## src/rtl/lc3b_pipe_stage.sv

```systemverilog
// Inter-stage pipeline register with a 2-entry skid buffer, valid/ready handshake and flush.
// Optional backpressure counter is enabled by defining LC3B_PIPE_STAGE_PERF_EN.
module lc3b_pipe_stage #(
  parameter int unsigned          DATA_W = 90,
  parameter logic [DATA_W-1:0]    BUBBLE = {DATA_W{1'b0}}
) (
  input  logic              clk,
  input  logic              rst_n,
  input  logic              in_valid,
  output logic              in_ready,
  input  logic [DATA_W-1:0] in_data,
  output logic              out_valid,
  input  logic              out_ready,
  output logic [DATA_W-1:0] out_data,
  input  logic              flush,
  output logic [1:0]        occupancy,
  input  logic              perf_clr,
  output logic [15:0]       stall_cycles
);

  logic              main_v_q, main_v_d;
  logic              skid_v_q, skid_v_d;
  logic [DATA_W-1:0] main_d_q, main_d_d;
  logic [DATA_W-1:0] skid_d_q, skid_d_d;
  logic              acc, snd;

  assign in_ready  = ~skid_v_q;
  assign out_valid = main_v_q;
  assign out_data  = main_d_q;
  assign occupancy = {1'b0, main_v_q} + {1'b0, skid_v_q};

  assign acc = in_valid & ~skid_v_q;
  assign snd = main_v_q & out_ready;

  always_comb begin
    main_v_d = main_v_q;
    skid_v_d = skid_v_q;
    main_d_d = main_d_q;
    skid_d_d = skid_d_q;
    if (flush) begin
      // Squash everything; a same-cycle accept is dropped, a same-cycle send still completes.
      main_v_d = 1'b0;
      skid_v_d = 1'b0;
      main_d_d = BUBBLE;
      skid_d_d = BUBBLE;
    end else if (!main_v_q) begin
      if (acc) begin
        main_v_d = 1'b1;
        main_d_d = in_data;
      end
    end else if (!skid_v_q) begin
      if (acc && snd) begin
        main_d_d = in_data;
      end else if (acc) begin
        skid_v_d = 1'b1;
        skid_d_d = in_data;
      end else if (snd) begin
        main_v_d = 1'b0;
        main_d_d = BUBBLE;
      end
    end else begin
      if (snd) begin
        main_d_d = skid_d_q;
        skid_v_d = 1'b0;
        skid_d_d = BUBBLE;
      end
    end
  end

  always_ff @(posedge clk or negedge rst_n) begin
    if (!rst_n) begin
      main_v_q <= 1'b0;
      skid_v_q <= 1'b0;
      main_d_q <= BUBBLE;
      skid_d_q <= BUBBLE;
    end else begin
      main_v_q <= main_v_d;
      skid_v_q <= skid_v_d;
      main_d_q <= main_d_d;
      skid_d_q <= skid_d_d;
    end
  end

`ifdef LC3B_PIPE_STAGE_PERF_EN
  logic [15:0] stall_q, stall_d;

  // Clear beats increment; the count saturates rather than wrapping. Flush does not touch it.
  always_comb begin
    stall_d = stall_q;
    if (perf_clr) begin
      stall_d = 16'h0000;
    end else if (main_v_q && !out_ready && (stall_q != 16'hFFFF)) begin
      stall_d = stall_q + 16'h0001;
    end
  end

  always_ff @(posedge clk or negedge rst_n) begin
    if (!rst_n) begin
      stall_q <= 16'h0000;
    end else begin
      stall_q <= stall_d;
    end
  end

  assign stall_cycles = stall_q;
`else
  logic unused_perf_clr;
  assign unused_perf_clr = perf_clr;
  assign stall_cycles    = 16'h0000;
`endif

endmodule

```

## config.mk

```make
export PLATFORM = ihp-sg13g2
export DESIGN_NAME = lc3b_pipe_stage
export DESIGN_NICKNAME = d
export VERILOG_FILES = /design/src/rtl/lc3b_pipe_stage.sv
export SDC_FILE = /design/constraint.sdc
export NUM_CORES = 1
export LEC_CHECK = 0
export ABC_AREA = 0
export BUFFER_PORTS_ARGS = -buffer_cell sg13g2_buf_1
export CORE_UTILIZATION = 30
export CTS_CLUSTER_DIAMETER = 120
export CTS_CLUSTER_SIZE = 8
export DETAILED_ROUTE_END_ITERATION = 10
export GPL_TIMING_DRIVEN = 0
export MAX_ROUTING_LAYER = Metal4
export PLACE_DENSITY = 0.48
export REMOVE_ABC_BUFFERS = 1
export SKIP_CTS_REPAIR_TIMING = 1
export SYNTH_ARGS = -nofsm -noshare
export SYNTH_HDL_FRONTEND = slang
export SYNTH_SLANG_ARGS = --single-unit
```

## constraint.sdc

```tcl
create_clock -name clk -period 1.2 [get_ports clk]
set_input_delay 0.36 -clock clk [delete_from_list [all_inputs] [get_ports clk]]
set_output_delay 0.36 -clock clk [all_outputs]
set_load 0.01 [all_outputs]
```

## Word level (Yosys, flattened, before mapping)

Index checks and enable logic that the tools add are counted.

| storage, ports and cells | value |
|---|---|
| flip-flop bits (word level) | 182 |
| bits of input ports | 96 |
| output and inout bits | 110 |
| word-level logic and storage cells | 42 |

| operators by class | value |
|---|---|
| $add $sub $neg | 1 |
| equality and inequality tests | 4 |
| mux-type cells | 23 |
| bitwise operators | 3 |
| reductions and logical operators | 7 |

Operator list:

| kind | count |
|---|---|
| $mux 90 | 12 |
| $mux 1 | 11 |
| $reduce_and 4->1 | 2 |
| $reduce_bool 3->1 | 2 |
| $ne 5x4->1 const B | 1 |
| $reduce_bool 5->1 | 1 |
| $ne 4x3->1 const B | 1 |
| $ne 3x2->1 const B | 1 |
| $ne 3x3->1 const B | 1 |
| $add 1x1->2 | 1 |
| $and 1x1->1 | 2 |
| $reduce_bool 2->1 | 1 |
| $logic_and 1x1->1 | 1 |
| $not 1->1 | 1 |

## Depth between registers and ports, before layout

Gate-level depths: netlist of the first run.

| logic depth | value |
|---|---|
| word-level depth | 7 |
| gate-level depth with buffers | 8 |
| gate-level depth less buffers | 4 |

## Worst setup path after synthesis of the first run

Ideal clock, no wire load.

| timing path | value |
|---|---|
| kind | input to register |
| start | input port in_valid |
| end | register main_d_q[12] (netlist: out_data[12]) |
| setup time | 0.127 ns |
| arrival | 1.013 ns |
| data required time | 1.073 ns |
| slack | 0.060 ns |
| cell stages on the path | 7 |
| buffers on the path | 3 |
| cell sequence | nor2b_1 > a21oi_2 > buf_4 > or2_2 > buf_16 > buf_16 > o21ai_1 |

| between the ends | value |
|---|---|
| cells in the longest elaborated chain, start to end | 6 |
| elaborated cells on any way between the ends | 10 |
| those cells by class | eq/ne (1); mux (4); bitwise (1); reduce/logical (4) |

Ends and longest elaborated chain:

| item | line | text |
|---|---|---|
| from (decl) | 9 | `input logic in_valid,` |
| $and 1x1->1 (*) | 32 | `assign acc = in_valid & ~skid_v_q;` |
| $logic_and 1x1->1 | 52 | `if (acc && snd) begin` |
| $mux 90 | 52 |  |
| $mux 90 | 51 | `end else if (!skid_v_q) begin` |
| $mux 90 | 46 | `end else if (!main_v_q) begin` |
| $mux 90 | 40 | `if (flush) begin` |
| to (signal assigned) | 79 | `main_d_q <= main_d_d;` |
| to (decl) | 23 | `logic [DATA_W-1:0] main_d_q, main_d_d;` |

Mark *: on every way between the ends. The rest lies on a longest branch, timed or not.
A chain may end at the register's enable or synchronous reset.

## Worst setup path after layout of the first run

| timing path | value |
|---|---|
| start | register main_v_q (netlist: out_valid) |
| end | output port occupancy[1] |

| between the ends | value |
|---|---|
| cells in the longest elaborated chain, start to end | 1 |

Ends and longest elaborated chain:

| item | line | text |
|---|---|---|
| from (decl) | 21 | `logic main_v_q, main_v_d;` |
| from (signal assigned) | 77 | `main_v_q <= main_v_d;` |
| $add 1x1->2 | 30 | `assign occupancy = {1'b0, main_v_q} + {1'b0, skid_v_q};` |
| to (decl) | 16 | `output logic [1:0] occupancy,` |

No other way between the ends.

==> summary.txt, run 1 <==
Run status
  • Status: finished with violations
  • Failing checks: max-fanout violations, negative setup slack

STA
  • Count of endpoints failing setup in the final report: 148
  • Rel. slew slack: 89.7%
  • Clock Skew: 0.00483 ns
  • Setup TNS Final: -14.16 ns
  • Worst Max-Slew Pin Slew: 0.258 ns
  • Final Hold Viols: 0
  • Max Clk Rate: 707 MHz
  • RSZ-0062 raised after global routing: true
  • Max-fanout violation count: 1
  • Period utilization: 118%
  • Setup WS post-layout: -0.215 ns
  • Hold Worst Slack: 0.201 ns
  • Final Max Tran Viols: 0
  • Min Tclk post-route: 1.41 ns

Critical path
  • Worst r2r path cells: 11
  • Required @ worst endpoint: 0.84 ns
  • Arr. time, crit path: 1.05 ns
  • Max Fanout on Critical Path: 5
  • WP buf/inv: 6
  • Crit start category: flip-flop
  • Reg2Reg Capture Point: out_data[16]
  • Slowest stage cell, crit path: dfrbpq_2
  • Crit path max-delay family: buffers and inverters
  • Crit-path cells: inv_4 -> nor2_2 -> buf_8 -> buf_16 -> buf_16 -> buf_16 -> buf_16
  • Kind of critical path: flip-flop to primary output
  • Internal reg-to-reg setup slack: -0.17 ns
  • Most used cell, CP: buf_16
  • Worst stage delay on the critical path: 0.22 ns
  • RR Startpoint: skid_v_q
  • Worst setup EP type: primary output

Clock tree
  • Htree depth: 5
  • CTS Buf Count: 49
  • Root buffer cell: buf_8
  • CTS max path bufs: 3
  • Clock Latency Late Sink: 0.37 ns
  • Clock-pin slew on the worst setup and hold paths: 0.03 ns
  • Clk sink count: 182
  • TritonCTS clock tree: done

Routing
  • WL/cell: 35.4 um
  • Drt via density: 6.07
  • Via count: 6585
  • Drt pass-1 iters: 4
  • DRT antenna net count: 0
  • Final WL: 38.4 mm
  • Remaining DRCs: 0
  • DRC marker count from the first detailed-route iteration: 347

Floorplanning
  • DIE AREA: 0.0669 sq mm
  • Chip width: 259 um
  • TAP cells: 0
  • Die height: 259 um
  • Rows: 58
  • Core area: 0.0489 sq mm
  • IO Count: 206
  • Initial core utilization: 30.7%

Placement
  • IO buf count: 188
  • Pre-CTS setup slack: -1.85 ns
  • GPL Wtd Cong: 0.656
  • Hpwl dp: 28.1 mm

Synth
  • Post-Syn Instances: 730
  • Primary FF master, synth: dfrbpq_1
  • Synthesized area per cell: 20.6 sq um
  • Post-synthesis simple-gate area fraction: 10.3%
  • Synthesized area: 0.0150 sq mm
  • Mux cell area share after synthesis: 0%
  • Post-synthesis sequential area ratio: 59.4%
  • XOR/XNOR Fraction of Synth Area: 0.0967%
  • Synth top area share: 59.4%
  • Cell accounting for the most synthesized area: dfrbpq_1
  • Largest family of logic cells by synthesized area: compound AO/OA/AOI/OAI gates
  • Compound-gate portion of the synthesized area: 20.1%
  • #FFs+latches synth: 182
  • Ys Warns: 1
  • Synth cell types: 21
  • Area contributors post-synth: dfrbpq_1 59%, a21o_1 7.7%, a22oi_1 6.5%

Pwr
  • Leakage power: 1990 nW
  • Peak VDD IR: 10.2 mV
  • Overall power: 16.1 mW
  • Power Dens Cells: 822 mW/mm^2

Global route
  • Global Route Metal4 Usage: 0%
  • Metal3 usage: 12.8%
  • First-pass GRT wire length: 55.0 mm
  • Initial antenna violation count: 0
  • All-Layer GR Usage: 10.2%
  • Metal2 Usage GRT: 17.2%
  • Overflow left after global routing: 0
  • Largest net degree at the start of global routing: 17
  • Vias in the first global route: 7109
  • Most used routing layer: Metal2

Worst hold path
  • Hold WC Path Type: input pin to flip-flop
  • HP Start: in_data[14]
  • Worst hold stages: 3
  • Min-Delay Endpoint: out_data[14]

Layout
  • # diodes: 0
  • Area occupied by multi-input gates: 0.00460 sq mm
  • Share of layout cells above drive strength 1: 15.4%
  • Fillers: 2989
  • Final net count: 1172
  • Register area: 0.00892 sq mm
  • Area Overhead vs Synth: 30.8%

Job
  • Maxcap violations: 0
## cell usage in the layout, fill, tap and decap left out, types with 16 or more instances in the layout
cell / netlist / routed
buf_8: 31 / 70
buf_16: 10 / 44
tielo: 1 / 16
o21ai_1: 93 / 93
buf_1: 25 / 251
a22oi_1: 90 / 90
dfrbpq_1: 182 / 180
nand2_1: 91 / 91
buf_2: 10 / 29
and2_1: 90 / 90
a21o_1: 91 / 91
## flip-flops by register name, indices dropped and copies added, names as in the netlist
signal	flops
out_data	90
skid_v_q	1
skid_d_q	90
out_valid	1
## worst max path at each step
stage | startpoint | endpoint | slack, ns | cells after the start
6_report | out_valid | occupancy[1] | -0.21 | 7
5_1_grt | out_valid | occupancy[1] | -0.31 | 7
4_1_cts | out_valid | out_data[89] | -1.62 | 11
3_5_place_dp | flush | out_data[50] | -1.85 | 12
3_3_place_gp | in_valid | out_data[77] | -4.31 | 5
2_1_floorplan | in_valid | out_data[21] | -1.80 | 4
## synthesized netlist by cell type, types with 3 or more instances
library cell and instances:
buf_16 10, o21ai_1 93, inv_1 3, buf_1 25, and2_1 90, a22oi_1 90
buf_2 10, dfrbpq_1 182, nand2_1 91, a21oi_1 3, buf_8 31, a21o_1 91
## through the flow
stage | instances | utilization (%) | instance area (sq um)
floorplan | 667 | - | 13600
global placement | 855 | 30.6 | 15000
detailed placement | 975 | 32.4 | 15900
CTS | 1034 | 35.6 | 17400
global route | 1084 | 40.1 | 19600
finish | 1084 | 40.1 | 19600
## routing by layer
metal	wire length, um	up-vias
Metal5	0	-
Metal4	302	0
Metal1	-	3382
Metal2	19600	3134
Metal3	18500	69
## tightest hold or removal path, delay by kind of cell
| kind | cells | cell delay (ns) |
|---|---|---|
| AO/OA/AOI/OAI | 2 | 0.11 |
| buffers and inverters | 1 | 0.06 |
## cells by family (layout without fill, tap and decap cells)
logic type / count (synthesis) / after routing
AOI/OAI and AO/OA: 278 / 278
xor gates and xnor gates: 1 / 1
buffers and inverters: 81 / 420
DFF: 182 / 182
other: 1 / 16
and+or+nand+nor: 187 / 187
## final cells by class
type                       instances  area share (%)
sequential                       182            45.4
multi-input combinational        466            23.4
timing repair buffer             358            22.5
clock buffer                      49            7.66
tie                               16           0.592
clock inverter                    10           0.277
inverter                           3           0.120
## report_power, final
part           internal [mW]  switching [mW]  total, mW
logic                  0.623           0.735       1.36
registers               8.64           0.108       8.75
clock network           3.98            2.04       6.03
total                   13.2            2.88       16.1
(Power assumes the default switching activity.)
==> run 2, diff against run 1 <==
--- a/config.mk
+++ b/config.mk
@@ -15,7 +15,6 @@
 export MAX_ROUTING_LAYER = Metal4
 export PLACE_DENSITY = 0.48
 export REMOVE_ABC_BUFFERS = 1
-export SKIP_CTS_REPAIR_TIMING = 1
 export SYNTH_ARGS = -nofsm -noshare
 export SYNTH_HDL_FRONTEND = slang
 export SYNTH_SLANG_ARGS = --single-unit
==> run 2 against run 1 <==
The flow still finishes with violations (max-fanout violations, negative setup slack). Via count up 0.93%. Wire length up 1.0%. Clock power about the same. Core utilization up 0.23 points. Clock skew about the same. Setup slack better by 0.067 ns. Clock-buffer cell count unchanged. Largest cell class unchanged. Largest power group unchanged.
==> summary.txt, run 2 (same netlist as run 1, synthesis figures left out) <==
Run status
  • Status: finished with violations
  • Failing checks: max-fanout violations, negative setup slack

Clock tree
  • CTS Buf Count: 49
  • CTS max path bufs: 3
  • Clock Latency Late Sink: 0.37 ns
  • Clk sink count: 182
  • TritonCTS clock tree: done
  • Clock-pin slew on the worst setup and hold paths: 0.03 ns
  • Htree depth: 5
  • Root buffer cell: buf_8
  • Hold buffer count at CTS: 0

Floorplanning
  • Chip width: 259 um
  • TAP cells: 0
  • DIE AREA: 0.0669 sq mm
  • Rows: 58
  • IO Count: 206
  • Die height: 259 um
  • Core area: 0.0489 sq mm
  • Initial core utilization: 30.7%

Layout
  • Commonest non-fill, non-tap cell in the layout: buf_1
  • # diodes: 0
  • Share of layout cells above drive strength 1: 16.0%
  • Most frequent cells in the layout: 237 x buf_1, 180 x dfrbpq_1, 93 x o21ai_1
  • Area Overhead vs Synth: 31.5%
  • Post-Layout Cell Count: 1075
  • Final core utilization: 40.3%
  • Final net count: 1163

Critical path
  • Worst r2r path cells: 12
  • Required @ worst endpoint: 1.44 ns
  • Slowest stage cell, crit path: dfrbpq_2
  • Worst setup EP type: flip-flop
  • Max Fanout on Critical Path: 8
  • RR Startpoint: skid_v_q
  • Crit start category: flip-flop
  • Crit-path cells: buf_2 -> buf_8 -> nor2b_2 -> a21oi_2 -> buf_8 -> buf_16 -> or2_2 -> buf_8 -> buf_16 -> buf_16 -> buf_16 -> o21ai_1
  • Most used cell, CP: buf_16
  • Arr. time, crit path: 1.59 ns
  • Worst stage delay on the critical path: 0.19 ns
  • Reg2Reg Capture Point: out_data[50]
  • Internal reg-to-reg setup slack: -0.15 ns
  • Kind of critical path: flip-flop to flip-flop

Pwr
  • Power Dens Cells: 823 mW/mm^2
  • Peak VDD IR: 12.8 mV
  • Leakage power: 1990 nW

STA
  • Count of endpoints failing setup in the final report: 143
  • Min Tclk post-route: 1.35 ns
  • Final Max Tran Viols: 0
  • RSZ-0062 raised after global routing: true
  • Setup WS post-layout: -0.147 ns
  • Clock Skew: 0.00495 ns
  • Setup TNS Final: -9.38 ns
  • Rel. slew slack: 89.2%
  • Period utilization: 112%
  • Worst Max-Slew Pin Slew: 0.270 ns
  • Hold Worst Slack: 0.204 ns
  • Max-fanout violation count: 1
  • Max Clk Rate: 742 MHz
  • Final Hold Viols: 0

Worst hold path
  • Worst hold stages: 3
  • HP Start: in_data[22]
  • Hold WC Path Type: input pin to flip-flop
  • Min-Delay Endpoint: out_data[22]

Global route
  • Initial antenna violation count: 0
  • Largest net degree at the start of global routing: 17
  • First-pass GRT wire length: 56.4 mm
  • All-Layer GR Usage: 10.5%
  • Vias in the first global route: 7296
  • Overflow left after global routing: 0

Placement
  • GPL Wtd Cong: 0.656
  • Placed cell count: 975
  • Hpwl dp: 28.1 mm
  • IO buf count: 188

Routing
  • DRC marker count from the first detailed-route iteration: 291
  • WL/cell: 36.1 um
  • Via count: 6646
  • Final WL: 38.8 mm
  • Remaining DRCs: 0
  • Drt via density: 6.18
  • DRT antenna net count: 0
  • Drt pass-1 iters: 4

Job
  • Maxcap violations: 0
run 2: changes by cell type in the layout (fill, tap and decap cells not counted):
cell,change
buf_4,+4
buf_16,+4
buf_2,-3
buf_1,-14
run 2: cell type report:
| class | instances | area [sq um] |
|---|---|---|
| tie cells | 16 | 116 |
| multi-input cells | 466 | 4600 |
| flip-flops and latches | 182 | 8920 |
| clock inverters | 10 | 54.4 |
| repair buffers | 349 | 4530 |
| fillers | 2968 | 29200 |
| clock buffers | 49 | 1500 |
| inverters | 3 | 23.6 |
run 2: metrics by stage:
step | area [sq um] | total power, mW | setup slack [ns]
2_1_floorplan | 13600 | 9.23 | -1.80
5_1_grt | 19700 | 16.7 | -0.225
6_report | 19700 | 16.2 | -0.147
4_1_cts | 19400 | 16.3 | -0.230
3_3_place_gp | 15000 | 9.92 | -4.31
3_5_place_dp | 15900 | 9.86 | -1.85
run 2: per-layer routing:
layer	track usage, %	vias to the layer above	wire (um)
Metal1	-	3362	-
Metal2	17.7	3206	19900
Metal3	13.1	78	18600
Metal4	0	0	307
Metal5	-	-	0
run 2: how the worst max path moves through the flow:
stage | start | end | slack (ns) | cells past startpoint
final | skid_v_q | out_data[50] | -0.15 | 12
after global routing | skid_v_q | occupancy[1] | -0.23 | 6
after floorplan | in_valid | out_data[21] | -1.80 | 4
after global placement | in_valid | out_data[77] | -4.31 | 5
after CTS | out_valid | occupancy[1] | -0.23 | 7
after detailed placement | flush | out_data[50] | -1.85 | 12
run 2: timing repair:
action                     in CTS  in global routing
setup endpoints to repair     198                205
pin swaps                      62                 16
setup buffers                  39                 12
gates resized for setup       242                 41
run 2: worst max-delay path, delay by kind of cell, from the launching register on:
family          cells  cell delay, ns
buf+inv             8            0.66
simple gates        2            0.20
flops               1            0.19
compound gates      2            0.16
run 2: power by group:
| group | switching, mW | internal, mW | total [mW] |
|---|---|---|---|
| registers | 0.107 | 8.64 | 8.75 |
| logic | 0.755 | 0.706 | 1.46 |
| clock network | 2.05 | 3.98 | 6.04 |
